## src/rtl/dem_ngay_thang_nam_pkg.sv

```systemverilog
// Shared constants and BCD helpers for the day/month/year calendar counter.
package dem_ngay_thang_nam_pkg;

    localparam logic [2:0] MODE_SET_NGAY  = 3'b011;
    localparam logic [2:0] MODE_SET_THANG = 3'b100;
    localparam logic [2:0] MODE_SET_NAM   = 3'b101;

    localparam logic [7:0]  RST_NGAY  = 8'h01;
    localparam logic [7:0]  RST_THANG = 8'h01;
    localparam logic [15:0] RST_NAM   = 16'h2000;

    localparam logic [7:0] THANG_01 = 8'h01;
    localparam logic [7:0] THANG_02 = 8'h02;
    localparam logic [7:0] THANG_04 = 8'h04;
    localparam logic [7:0] THANG_06 = 8'h06;
    localparam logic [7:0] THANG_09 = 8'h09;
    localparam logic [7:0] THANG_11 = 8'h11;
    localparam logic [7:0] THANG_12 = 8'h12;

    localparam logic [7:0] NGAY_01 = 8'h01;
    localparam logic [7:0] NGAY_28 = 8'h28;
    localparam logic [7:0] NGAY_29 = 8'h29;
    localparam logic [7:0] NGAY_30 = 8'h30;
    localparam logic [7:0] NGAY_31 = 8'h31;

    localparam logic [7:0] GIAY_MAX = 8'h59;
    localparam logic [7:0] PHUT_MAX = 8'h59;
    localparam logic [7:0] GIO_MAX  = 8'h23;

    function automatic logic [7:0] bcd2_inc(input logic [7:0] v);
        if (v[3:0] == 4'd9)
            return {v[7:4] + 4'd1, 4'd0};
        else
            return {v[7:4], v[3:0] + 4'd1};
    endfunction

    function automatic logic [7:0] bcd2_dec(input logic [7:0] v);
        if (v[3:0] == 4'd0)
            return {v[7:4] - 4'd1, 4'd9};
        else
            return {v[7:4], v[3:0] - 4'd1};
    endfunction

    function automatic logic [15:0] bcd4_inc(input logic [15:0] v);
        logic [15:0] r;
        r = v;
        if (v[3:0] != 4'd9) begin
            r[3:0] = v[3:0] + 4'd1;
        end else begin
            r[3:0] = 4'd0;
            if (v[7:4] != 4'd9) begin
                r[7:4] = v[7:4] + 4'd1;
            end else begin
                r[7:4] = 4'd0;
                if (v[11:8] != 4'd9) begin
                    r[11:8] = v[11:8] + 4'd1;
                end else begin
                    r[11:8]  = 4'd0;
                    r[15:12] = (v[15:12] == 4'd9) ? 4'd0 : v[15:12] + 4'd1;
                end
            end
        end
        return r;
    endfunction

    function automatic logic [15:0] bcd4_dec(input logic [15:0] v);
        logic [15:0] r;
        r = v;
        if (v[3:0] != 4'd0) begin
            r[3:0] = v[3:0] - 4'd1;
        end else begin
            r[3:0] = 4'd9;
            if (v[7:4] != 4'd0) begin
                r[7:4] = v[7:4] - 4'd1;
            end else begin
                r[7:4] = 4'd9;
                if (v[11:8] != 4'd0) begin
                    r[11:8] = v[11:8] - 4'd1;
                end else begin
                    r[11:8]  = 4'd9;
                    r[15:12] = (v[15:12] == 4'd0) ? 4'd9 : v[15:12] - 4'd1;
                end
            end
        end
        return r;
    endfunction

    // Two-digit BCD divisible by 4: even tens need units 0/4/8, odd tens need 2/6.
    function automatic logic bcd2_div4(input logic [7:0] v);
        if (!v[4])
            return (v[3:0] == 4'd0) || (v[3:0] == 4'd4) || (v[3:0] == 4'd8);
        else
            return (v[3:0] == 4'd2) || (v[3:0] == 4'd6);
    endfunction

endpackage

```

## src/rtl/dem_ngay_thang_nam_so_ngay_toi_da.sv

```systemverilog
// Days-in-month and leap-year flag, computed directly on BCD digits.
module so_ngay_toi_da
    import dem_ngay_thang_nam_pkg::*;
(
    input  logic [7:0]  thang,
    input  logic [15:0] nam,
    output logic [7:0]  max_day,
    output logic        nam_nhuan
);

    // Century years fall back to the century digits, giving the mod-400 rule.
    assign nam_nhuan = (nam[7:0] == 8'h00) ? bcd2_div4(nam[15:8]) : bcd2_div4(nam[7:0]);

    always_comb begin
        case (thang)
            THANG_04, THANG_06, THANG_09, THANG_11: max_day = NGAY_30;
            THANG_02:                               max_day = nam_nhuan ? NGAY_29 : NGAY_28;
            default:                                max_day = NGAY_31;
        endcase
    end

endmodule

```

## src/rtl/dem_ngay_thang_nam.sv

```systemverilog
// Calendar day/month/year counter with midnight rollover and button-driven set modes.
module dem_ngay_thang_nam
    import dem_ngay_thang_nam_pkg::*;
(
    input  logic        clk_1Hz,
    input  logic        rst_n,
    input  logic        btn_up,
    input  logic        btn_down,
    input  logic [2:0]  mode,
    input  logic [7:0]  giay,
    input  logic [7:0]  phut,
    input  logic [7:0]  gio,
    output logic [7:0]  ngay,
    output logic [7:0]  thang,
    output logic [15:0] nam,
    output logic        nam_nhuan
);

    logic [2:0]  mode_dec;
    logic        up;
    logic        down;
    logic        rollover;
    logic [7:0]  max_cur;
    logic [7:0]  max_next;
    logic        nhuan_next_unused;
    logic [7:0]  ngay_n;
    logic [7:0]  thang_n;
    logic [15:0] nam_n;
    logic [7:0]  ngay_d;

    assign mode_dec = ~mode;
    assign up       = ~btn_up;
    assign down     = ~btn_down;
    assign rollover = (gio == GIO_MAX) && (phut == PHUT_MAX) && (giay == GIAY_MAX);

    so_ngay_toi_da u_cur (
        .thang     (thang),
        .nam       (nam),
        .max_day   (max_cur),
        .nam_nhuan (nam_nhuan)
    );

    // Limit for the candidate month/year, used to clamp the day on the same edge.
    so_ngay_toi_da u_next (
        .thang     (thang_n),
        .nam       (nam_n),
        .max_day   (max_next),
        .nam_nhuan (nhuan_next_unused)
    );

    always_comb begin
        ngay_n  = ngay;
        thang_n = thang;
        nam_n   = nam;
        case (mode_dec)
            MODE_SET_NGAY: begin
                if (up)
                    ngay_n = (ngay >= max_cur) ? NGAY_01 : bcd2_inc(ngay);
                else if (down)
                    ngay_n = (ngay <= NGAY_01) ? max_cur : bcd2_dec(ngay);
            end
            MODE_SET_THANG: begin
                if (up)
                    thang_n = (thang == THANG_12) ? THANG_01 : bcd2_inc(thang);
                else if (down)
                    thang_n = (thang == THANG_01) ? THANG_12 : bcd2_dec(thang);
            end
            MODE_SET_NAM: begin
                if (up)
                    nam_n = bcd4_inc(nam);
                else if (down)
                    nam_n = bcd4_dec(nam);
            end
            default: begin
                if (rollover) begin
                    if (ngay < max_cur) begin
                        ngay_n = bcd2_inc(ngay);
                    end else begin
                        ngay_n = NGAY_01;
                        if (thang == THANG_12) begin
                            thang_n = THANG_01;
                            nam_n   = bcd4_inc(nam);
                        end else begin
                            thang_n = bcd2_inc(thang);
                        end
                    end
                end
            end
        endcase
        ngay_d = (ngay_n > max_next) ? max_next : ngay_n;
    end

    always_ff @(posedge clk_1Hz or negedge rst_n) begin
        if (!rst_n) begin
            ngay  <= RST_NGAY;
            thang <= RST_THANG;
            nam   <= RST_NAM;
        end else begin
            ngay  <= ngay_d;
            thang <= thang_n;
            nam   <= nam_n;
        end
    end

endmodule

```

## config.mk

```make
export PLATFORM = asap7
export DESIGN_NAME = dem_ngay_thang_nam
export DESIGN_NICKNAME = d
export VERILOG_FILES = /design/src/rtl/dem_ngay_thang_nam_pkg.sv /design/src/rtl/dem_ngay_thang_nam_so_ngay_toi_da.sv /design/src/rtl/dem_ngay_thang_nam.sv
export SDC_FILE = /design/constraint.sdc
export NUM_CORES = 1
export LEC_CHECK = 0
export ABC_AREA = 1
export BUFFER_PORTS_ARGS = -buffer_cell BUFx4_ASAP7_75t_R
export CORE_UTILIZATION = 30
export CORNER = TC
export DETAILED_ROUTE_END_ITERATION = 6
export PLACE_DENSITY_LB_ADDON = 0.08
export SLEW_MARGIN = 20
export SYNTH_ARGS = -nofsm -noshare
export SYNTH_HDL_FRONTEND = slang
export SYNTH_SLANG_ARGS = --single-unit
```

## constraint.sdc

```tcl
# times in ps, capacitances in fF
create_clock -name clk_1Hz -period 490 [get_ports clk_1Hz]
set_input_delay 98 -clock clk_1Hz [delete_from_list [all_inputs] [get_ports clk_1Hz]]
set_output_delay 98 -clock clk_1Hz [all_outputs]
set_load 1 [all_outputs]
```

==> out/qor.txt, run 1 <==
status: finished with violations
violated checks: setup timing
die footprint: 332 um^2
nets: 1062
Ant. Diodes: 0
Most used DFF post-synth: DFFASRHQNx1
Critical Path Stages: 23
Worst Setup Path Type: reg2reg
vias in the first global route: 6915
Synth Cell Area: 79.1 um^2
fraction of layout cells with a size suffix above 1: 0.425
ANT nets after route: 0
Internal Power: 563 uW
fin crit share: 1.03
xor and xnor area share after synthesis: 0.0406
adder-cell share of the synthesized area: 0
CTS tree: built
Placed Cells: 1117
Crit-path slowest cell: DFFASRHQNx1
Hold Crit Class: in2async
final setup vio count: 5
max-cap viol count: 0
Crit path required time: 529 ps
post-route setup TNS: -38.9 ps
CTS H-Tree Depth: 2
grt total ovfl: 0
WHS: 50.8 ps
top-level I/O count: 64
Syn. warnings: 1
GP Congestion: 0.605
Chip Width: 18.2 um
vias per std cell: 6.30
Compound-Gate Fraction of Synth Area: 0.294
Syn-to-layout area delta: 37.9%
Root Buffer Master: BUFx4
Worst-path clk slew: 21 ps
clock latency on the worst-skew pair: 57 ps
First-pass DRT Iterations: 4
Via Count: 7236
FP Rows: 59
Multi-input gate area: 58.5 um^2
peak supply drop: 3210 uV
worst setup path start: thang[0]$_DFF_PN1_
slew margin rel.: 0.706
Worst Path Max Fanout: 6
R2R cell count: 23
delay-heaviest family, CP: simple AND/OR/NAND/NOR gates
power share of the clock group: 0.048
Seq/Total Area, Yosys: 0.144
Post-Route Utilization: 0.422
CP Cell Sequence: BUFx6f, BUFx3, NAND3x1, AOI21x1, INVx1, NAND2x1, OAI21x1, AOI21x1, BUFx6f, NAND2x2, BUFx3, NOR2x1, OAI21x1, NAND2x1, NOR2x1, NAND2x1, NOR2x1, NAND2x1, AOI21x1, OAI21x1, AOI21x1, NAND2x1, NAND2x2
initial DRC count: 105
largest net degree at the start of global routing: 31
Yosys cell types: 43
worst-case clock buffer depth: 2
CTS Buf Count: 5
Filler Cells Inserted: 1397
Final Hold Viols: 0
Pleak: 107 nW
FF/Latch Area: 11.4 um^2
Combinational Power Share: 0.840
hpwl dp: 1990 um
Die Y: 18.2 um
max-slew violation total from the final report: 0
Hold Buf Count CTS: 0
DRC violations left: 0
Final Critical Period: 503 ps
PortBufs: 61
Post-Synthesis Cells: 746
switching power: 519 uW
FFs w/ async S/R, synth: 1.00
CP bufs+invs: 5
CP max stage delay: 62 ps
Starting Density: 0.306
clk_skew: 3.60 ps
Total Routed Length: 2330 um
sw frac: 0.480
non-filler cells in the finished layout: 1148
Synth Register Bits: 30
Reg power frac: 0.112
FF-to-FF End: ngay[0]$_DFF_PN1_
RSZ-0062 raised after global routing: yes
syn_area_per_cell: 0.106 um^2
largest family of logic cells by synthesized area: simple AND/OR/NAND/NOR gates
Core Box Area: 258 um^2
Slew @ Worst Pin: 94.1 ps
first-pass GRT wire length: 3570 um
Crit. End Element: flop
WP data arrival: 542 ps
Setup crit end: ngay[0]$_DFF_PN1_
total track usage: 0.0865
Worst R2R Start: thang[0]$_DFF_PN1_
worst setup margin: -13.3 ps
Crit path top cell by count: NAND2x1
R2R Setup Slk: -13 ps
simple-gate share of the synthesized area: 0.391
CTS Sinks: 30
Worst Setup Start Kind: flop
Max Freq: 1990 MHz
Power Density: 9920 nW/um^2
WL/cell: 2.03 um
## sequential cells by signal (all words and copies together) (netlist names)
register and cells:
thang 8, nam 16, ngay 6
## layout by cell type (no fill, tap or decap), drive strengths merged, types with 4 or more instances in the layout
cell	count
AND2	30
AND3	30
AND4	6
AO21	63
AO22	6
AO32	5
AOI21	37
BUF	294
DFFASRHQN	30
INV	124
NAND2	109
NAND3	15
NOR2	107
NOR3	5
OA21	23
OA211	6
OAI21	60
OAI22	4
OR3	10
TIEHI	30
XOR2	20
## metal layers
layer	GRT usage	vias to the layer above	wire, um
M7	0	-	0
M6	0	0	0
M5	0.0171	0	59
M4	0.0135	64	127
M3	0.198	302	1260
M2	0.186	3938	883
M1	-	2932	-
## power groups by stage
stage / Sequential (mW) / Combinational (mW) / Clock (mW)
2_1_floorplan: 0.113 / 0.618 / 0
3_3_place_gp: 0.124 / 0.877 / 0
3_5_place_dp: 0.124 / 0.878 / 0
4_1_cts: 0.121 / 0.905 / 0.0532
5_1_grt: 0.123 / 0.952 / 0.0556
6_report: 0.121 / 0.909 / 0.0522
## cell usage after synthesis, types with 2 or more instances
cell type    number  area share
INVx1           104       0.058
NAND2x2          14       0.026
OA211x2           6      0.0089
DFFASRHQNx1      30        0.14
OR4x1             3      0.0039
AO22x1            6       0.010
INVx2            12      0.0089
NOR3x1            5       0.010
OA22x2            2      0.0037
NOR2x2           11       0.020
OAI21x1          60       0.089
BUFx2            15       0.014
AOI21x1          37       0.055
AO21x1           62       0.069
AND3x1           30       0.033
INVx4             2      0.0022
AO221x1           2      0.0037
NAND2x1          95        0.11
AND4x1            6      0.0077
BUFx3            12       0.013
BUFx6f            9       0.017
AOI22x1           3      0.0055
NOR2x1           96        0.11
OR3x1            10       0.011
BUFx4f            2      0.0030
OAI22x1           4      0.0074
BUFx12f           2      0.0066
AND2x4            2      0.0037
AO32x1            5      0.0074
AND2x2           28       0.031
OA21x2           23       0.030
OR2x2             2      0.0022
NAND3x1          15       0.030
INVx3             3      0.0028
XOR2x2           20       0.041
## worst min path at each step
stage / cells past startpoint / startpoint / end / slack [ps]
6_report: 1 / rst_n / nam[7]$_DFF_PN0_ / 51
2_1_floorplan: 0 / rst_n / nam[13]$_DFFE_PN1P_ / 71
5_1_grt: 1 / rst_n / nam[7]$_DFF_PN0_ / 51
3_3_place_gp: 2 / nam[15]$_DFFE_PN0P_ / nam[15]$_DFFE_PN0P_ / 93
4_1_cts: 1 / rst_n / nam[7]$_DFF_PN0_ / 52
3_5_place_dp: 2 / nam[15]$_DFFE_PN0P_ / nam[15]$_DFFE_PN0P_ / 93
## logic make-up (layout without fill, tap and decap cells)
group / after synthesis / after routing
AO/OA/AOI/OAI: 213 / 213
XOR/XNOR: 20 / 20
buffers and inverters: 164 / 418
flip-flops: 30 / 30
other: 2 / 32
AND/OR/NAND/NOR: 317 / 317
## final cells by class
cell class	count	area share
sequential	30	0.104
inverter	124	0.0556
tie	32	0.0128
multi-input combinational	550	0.537
tap	118	0.0316
clock buffer	6	0.00629
timing repair buffer	288	0.253
## worst reg2reg max path, stage delays in order (launching register included)
cell and delay [ps]:
DFFASRHQNx1 62, BUFx6f 29, BUFx3 24, NAND3x1 17
AOI21x1 16, INVx1 13, NAND2x1 13, OAI21x1 11
AOI21x1 21, BUFx6f 27, NAND2x2 21, BUFx3 26
NOR2x1 11, OAI21x1 15, NAND2x1 16, NOR2x1 15
NAND2x1 12, NOR2x1 19, NAND2x1 17, AOI21x1 20
OAI21x1 13, AOI21x1 33, NAND2x1 23, NAND2x2 14
## stage by stage
step                power [mW]  setup slack, ps  area [um^2]
finish                    1.08            -13.3          109
floorplan                0.732            0.188         80.6
global route              1.13            -28.2          109
detailed placement        1.00            -32.6          105
global placement          1.00            -25.9          105
CTS                       1.08            -12.8          108
## timing repair
action / CTS / global route
setup buffers: 18 / 7
pin swaps: 31 / 23
endpoints found under the setup margin: 5 / 5
endpoints found under the hold margin: 0 / 0
resized for setup: 10 / 5
Power figures use the tool's default switching activity.
==> run 2: changes to the inputs <==
--- a/config.mk
+++ b/config.mk
@@ -11,7 +11,7 @@
 export CORNER = TC
 export DETAILED_ROUTE_END_ITERATION = 6
 export PLACE_DENSITY_LB_ADDON = 0.08
-export SLEW_MARGIN = 20
+export SLEW_MARGIN = 25
 export SYNTH_ARGS = -nofsm -noshare
 export SYNTH_HDL_FRONTEND = slang
 export SYNTH_SLANG_ARGS = --single-unit
==> constraint.sdc (replaced) <==
# times in ps, capacitances in fF
create_clock -name clk_1Hz -period 490 [get_ports clk_1Hz]
set_input_delay 49 -clock clk_1Hz [delete_from_list [all_inputs] [get_ports clk_1Hz]]
set_output_delay 49 -clock clk_1Hz [all_outputs]
set_load 1 [all_outputs]
==> out/qor.txt, run 2 (same netlist as run 1, synthesis figures left out) <==
Placed Cells: 1063 (-4.8%)
max FFs per register: 16 (unchanged)
max-slew violation total from the final report: 0 (unchanged)
first-pass GRT wire length: 3520 um (-1.4%)
status: finished with violations
FP Rows: 59 (unchanged)
Crit-path slowest cell: DFFASRHQNx1
grt total ovfl: 0 (unchanged)
worst-case clock buffer depth: 2 (unchanged)
Largest Register: nam
Pleak: 94.2 nW (-12%)
clock latency on the worst-skew pair: 57 ps (about the same)
Power Density: 10200 nW/um^2 (+2.4%)
top-level I/O count: 64 (unchanged)
Max Freq: 1960 MHz (-1.3%)
Worst Path Max Fanout: 5 (-1)
Ant. Diodes: 0 (unchanged)
registers with the most flip-flops: nam: 16 flops, thang: 8 flops, ngay: 6 flops
CP max stage delay: 77 ps (+15 ps)
CTS tree: built
Chip Width: 18.2 um (unchanged)
CP Cell Sequence: BUFx3, NOR2x1, INVx1, NOR2x1, BUFx3, NAND2x1, OR3x1, AO21x1, OAI21x1, NOR2x1, NAND2x1, NOR2x1, OAI21x1, NAND2x1, AOI21x1, OAI21x1, AOI21x1, NAND2x1, NAND2x2
WHS: 1.99 ps (-48.9 ps)
hpwl dp: 1900 um (-4.2%)
total track usage: 0.0855 (-0.000948)
commonest non-fill, non-tap cells in the layout: BUFx3 (149), INVx1 (103), NOR2x1 (96)
Hold Crit Class: in2async
ANT nets after route: 0 (unchanged)
Final Hold Viols: 0 (unchanged)
RSZ-0062 raised after global routing: yes
Post-Place Cell Area: 99.4 um^2 (-5.2%)
WL/cell: 2.09 um (+2.7%)
nets: 997 (-6.1%)
Slew @ Worst Pin: 97.8 ps (+3.76 ps)
CTS Sinks: 30 (unchanged)
Syn-to-layout area delta: 28.5%
WP data arrival: 549 ps (+7 ps)
First-pass DRT Iterations: 4 (unchanged)
violated checks: setup timing
Worst Setup Start Kind: flop
PortBufs: 61 (unchanged)
worst setup margin: -20.1 ps (-6.80 ps)
Worst-path clk slew: 21 ps (about the same)
Core Box Area: 258 um^2 (unchanged)
peak supply drop: 3490 uV (+9.0%)
Combinational Power Share: 0.832 (-0.008)
Crit. End Element: flop
Reg power frac: 0.118 (+0.006)
R2R Setup Slk: -20 ps (-7 ps)
CP bufs+invs: 3 (-2)
fraction of layout cells with a size suffix above 1: 0.375 (-0.0501)
die footprint: 332 um^2 (unchanged)
Final Critical Period: 510 ps (+6.80 ps)
design area: 102 um^2 (-6.8%)
Starting Density: 0.306 (unchanged)
Placement Setup Slack: -31.9 ps (+0.744 ps)
clk_skew: 3.93 ps (+0.332 ps)
Die Y: 18.2 um (unchanged)
max-cap viol count: 0 (unchanged)
Internal Power: 527 uW (-6.3%)
Worst R2R Start: nam[0]$_DFF_PN0_
slew margin rel.: 0.694 (-0.0118)
largest net degree at the start of global routing: 32 (+3.2%)
Total Routed Length: 2260 um (-3.1%)
Critical Path Stages: 19 (-17%)
fin crit share: 1.04 (+0.0139)
switching power: 504 uW (-2.7%)
Hold Buf Count CTS: 0 (unchanged)
non-filler cells in the finished layout: 1083 (-5.7%)
GP Congestion: 0.594 (-1.8%)
sw frac: 0.489 (+0.00936)
vias per std cell: 6.42 (+1.8%)
commonest non-fill, non-tap cell in the layout: BUFx3
Crit path required time: 529 ps (about the same)
CTS H-Tree Depth: 2 (unchanged)
CTS Buf Count: 5 (unchanged)
power share of the clock group: 0.050 (+0.002)
DRC violations left: 0 (unchanged)
delay-heaviest family, CP: simple AND/OR/NAND/NOR gates
Worst Setup Path Type: reg2reg
Root Buffer Master: BUFx4
Via Count: 6951 (-3.9%)
initial DRC count: 132 (+26%)
FF-to-FF End: ngay[4]$_DFF_PN0_
vias in the first global route: 6716 (-2.9%)
final setup vio count: 5 (unchanged)
R2R cell count: 19 (-17%)
[run 2: cell types whose count changed in the layout (fill, tap and decap cells not counted), sizes merged]
| cell | delta |
|---|---|
| BUF | -65 |
[run 2: repair_timing]
| item | 4_1_cts | 5_1_grt |
|---|---|---|
| pin swaps | 16 | 9 |
| endpoints found under the setup margin | 5 | 5 |
| hold endpoints to repair | 0 | 0 |
| resized for setup | 4 | 2 |
| gates cloned | 0 | 0 |
| setup buffers | 11 | 3 |
[run 2: per-stage QoR]
step | TNS, ps | util | power, mW
2_1_floorplan | 0 | - | 0.731
3_3_place_gp | -117 | 0.385 | 0.963
3_5_place_dp | -132 | 0.385 | 0.963
4_1_cts | -86.8 | 0.392 | 1.04
5_1_grt | -203 | 0.394 | 1.08
6_report | -63.5 | 0.394 | 1.03
[run 2: how the worst max path moves through the flow]
stage               slack, ps           endpoint          startpoint
floorplan                 0.1  ngay[0]$_DFF_PN1_  thang[0]$_DFF_PN1_
global placement          -27  ngay[0]$_DFF_PN1_    nam[9]$_DFF_PN0_
detailed placement        -32  ngay[4]$_DFF_PN0_    nam[9]$_DFF_PN0_
CTS                       -23  ngay[4]$_DFF_PN0_  thang[3]$_DFF_PN0_
global route              -46  ngay[4]$_DFF_PN0_  thang[3]$_DFF_PN0_
finish                    -20  ngay[4]$_DFF_PN0_    nam[0]$_DFF_PN0_
[run 2: metal layers]
metal	vias up	wire, um	GRT usage
M4	61	106	0.0126
M2	3814	876	0.189
M5	0	59	0.0167
M6	0	0	0
M1	2806	-	-
M3	270	1220	0.193
M7	-	0	0
[run 2: power by group through the flow]
stage,clock (mW),combinational (mW),sequential [mW]
after floorplan,0,0.618,0.113
after global placement,0,0.838,0.125
after detailed placement,0,0.838,0.125
after CTS,0.0532,0.860,0.122
after global routing,0.0558,0.902,0.124
final,0.0513,0.859,0.122
[run 2: final cells by class]
type	count	area, um^2
fillers	1403	156
flip-flops and latches	30	11.4
repair buffers	223	21.2
inverters	124	6.07
well taps	118	3.44
multi-input cells	550	57.5
clock buffers	6	0.685
tie cells	32	1.40
==> run 3: changes to the inputs <==
--- a/config.mk
+++ b/config.mk
@@ -7,11 +7,10 @@
 export LEC_CHECK = 0
 export ABC_AREA = 1
 export BUFFER_PORTS_ARGS = -buffer_cell BUFx4_ASAP7_75t_R
-export CORE_UTILIZATION = 30
+export CORE_UTILIZATION = 40
 export CORNER = TC
 export DETAILED_ROUTE_END_ITERATION = 6
 export PLACE_DENSITY_LB_ADDON = 0.08
-export SLEW_MARGIN = 25
 export SYNTH_ARGS = -nofsm -noshare
 export SYNTH_HDL_FRONTEND = slang
 export SYNTH_SLANG_ARGS = --single-unit
==> out/qor.txt, run 3 (same netlist as run 1, synthesis figures left out) <==
commonest non-fill, non-tap cell in the layout: BUFx3
Worst Setup Start Kind: flop
die footprint: 258 um^2 (-22%)
Final Critical Period: 501 ps (-8.78 ps)
worst setup margin: -11.4 ps (+8.78 ps)
violated checks: setup timing
max-slew violation total from the final report: 0 (unchanged)
status: finished with violations
largest net degree at the start of global routing: 32 (unchanged)
total track usage: 0.106 (+0.0203)
Ant. Diodes: 0 (unchanged)
CP Cell Sequence: NAND2x1, NOR2x2, NAND2x2, NAND2x1, NOR2x1, AOI21x1, OAI21x1, BUFx3, NOR3x1, NAND3x1, NAND2x2, NOR2x1, NAND2x1, NOR2x1, NAND2x1, AOI21x1, OAI21x1, AOI21x1, NAND2x1, NAND2x2
Starting Density: 0.411 (+0.104)
CTS H-Tree Depth: 2 (unchanged)
Crit path top cell by count: NAND2x1
FP Rows: 51 (-14%)
Power Density: 10300 nW/um^2 (+1.8%)
Die Y: 16.1 um (-12%)
CTS tree: built
Worst R2R Start: thang[6]$_DFF_PN0_
GP Congestion: 0.627 (+5.6%)
clock latency on the worst-skew pair: 57 ps (about the same)
Worst-path clk slew: 21 ps (about the same)
WP data arrival: 540 ps (-9 ps)
FF-to-FF End: ngay[3]$_DFF_PN0_
WL/cell: 2.04 um (-2.1%)
Via Count: 7212 (+3.8%)
nets: 1015 (+1.8%)
Total Routed Length: 2220 um (-1.8%)
Crit. End Element: flop
commonest non-fill, non-tap cells in the layout: BUFx3 (160), INVx1 (103), NAND2x1 (89), NOR2x1 (89), BUFx4 (66)
initial DRC count: 81 (-39%)
fraction of layout cells with a size suffix above 1: 0.403 (+0.0279)
Slew @ Worst Pin: 95.1 ps (-2.73 ps)
First-pass DRT Iterations: 4 (unchanged)
Worst Setup Path Type: reg2reg
Max Freq: 1990 MHz (+1.8%)
R2R Setup Slk: -11 ps (+9 ps)
peak supply drop: 2360 uV (-33%)
Crit-path slowest cell: DFFASRHQNx1
post-route setup TNS: -43.3 ps (+20.1 ps)
ANT nets after route: 0 (unchanged)
CTS Sinks: 30 (unchanged)
worst-case clock buffer depth: 2 (unchanged)
Hold Crit Class: in2async
Root Buffer Master: BUFx4
PortBufs: 61 (unchanged)
max FFs per register: 16 (unchanged)
Pwr Total: 1.08 mW (+4.9%)
DRC violations left: 0 (unchanged)
grt total ovfl: 0 (unchanged)
worst setup path start: thang[6]$_DFF_PN0_
Final Hold Viols: 0 (unchanged)
Multi-input gate area: 58.7 um^2 (+2.2%)
vias in the first global route: 6939 (+3.3%)
Core Box Area: 193 um^2 (-25%)
Crit path required time: 529 ps (about the same)
Filler Cells Inserted: 1076 (-23%)
first-pass GRT wire length: 3510 um (-0.26%)
slew margin rel.: 0.703 (+0.00854)
FF/Latch Area: 11.4 um^2 (unchanged)
R2R cell count: 20 (+1)
CTS Buf Count: 5 (unchanged)
Largest Register: nam
fin crit share: 1.02 (-0.0179)
hpwl dp: 1810 um (-4.8%)
Syn-to-layout area delta: 32.4%
final setup vio count: 5 (unchanged)
Worst Path Max Fanout: 5 (unchanged)
Pleak: 99.9 nW (+6.1%)
clk_skew: 3.82 ps (-0.113 ps)
max-cap viol count: 0 (unchanged)
CP max stage delay: 78 ps (about the same)
registers with the most flip-flops: nam: 16 flops, thang: 8 flops, ngay: 6 flops
Chip Width: 16.1 um (-12%)
top-level I/O count: 64 (unchanged)
vias per std cell: 6.63 (+3.4%)
RSZ-0062 raised after global routing: yes
run 3: layout make-up:
type                            count  area share
Inverter                          124      0.0579
Multi-Input combinational cell    551       0.561
Tie cell                           32      0.0134
Tap cell                          102      0.0284
Clock buffer                        8     0.00919
Timing Repair Buffer              240       0.222
Sequential cell                    30       0.109
run 3: how the worst max path moves through the flow:
stage               slack (ps)                end
floorplan                  0.1  ngay[0]$_DFF_PN1_
global placement           -22  ngay[4]$_DFF_PN0_
detailed placement         -31  ngay[0]$_DFF_PN1_
CTS                         -6  ngay[4]$_DFF_PN0_
global route               -29  ngay[0]$_DFF_PN1_
finish                     -11  ngay[3]$_DFF_PN0_
run 3: metrics by stage:
stage / instance area (um^2) / std cells / hold slack [ps] / utilization / setup WS [ps]
2_1_floorplan: 80.4 / 776 / 22.3 / - / 0.124
3_3_place_gp: 99.0 / 1047 / 68.6 / 0.514 / -21.6
6_report: 105 / 1087 / 1.08 / 0.544 / -11.4
4_1_cts: 104 / 1085 / 2.61 / 0.542 / -5.68
3_5_place_dp: 99.0 / 1047 / 67.9 / 0.514 / -30.7
5_1_grt: 105 / 1087 / 0.211 / 0.544 / -28.5
run 3: timing repair:
item	4_1_cts	5_1_grt
setup buffers	30	2
hold buffers	0	0
pin swaps	42	18
cloned	1	0
resized for setup	28	2
setup endpoints to repair	5	5
run 3: report_power, final:
group / switching [mW] / internal [mW]
Clock: 0.0286 / 0.0357
Sequential: 0.0260 / 0.0947
Combinational: 0.466 / 0.432
Total: 0.520 / 0.562
run 3: routing by layer:
metal	global-route usage	vias up	wire, um
M1	-	2843	-
M2	0.226	3946	800
M3	0.237	366	1190
M4	0.0206	57	169
M5	0.0236	0	63
M6	0	0	0
M7	0	-	0
run 3: critical path, delay by kind of cell (launching register included):
family / cells / cell delay [ps]
buffers and inverters: 1 / 27
AOI/OAI and AO/OA: 5 / 100
DFF: 1 / 78
and+or+nand+nor: 14 / 273
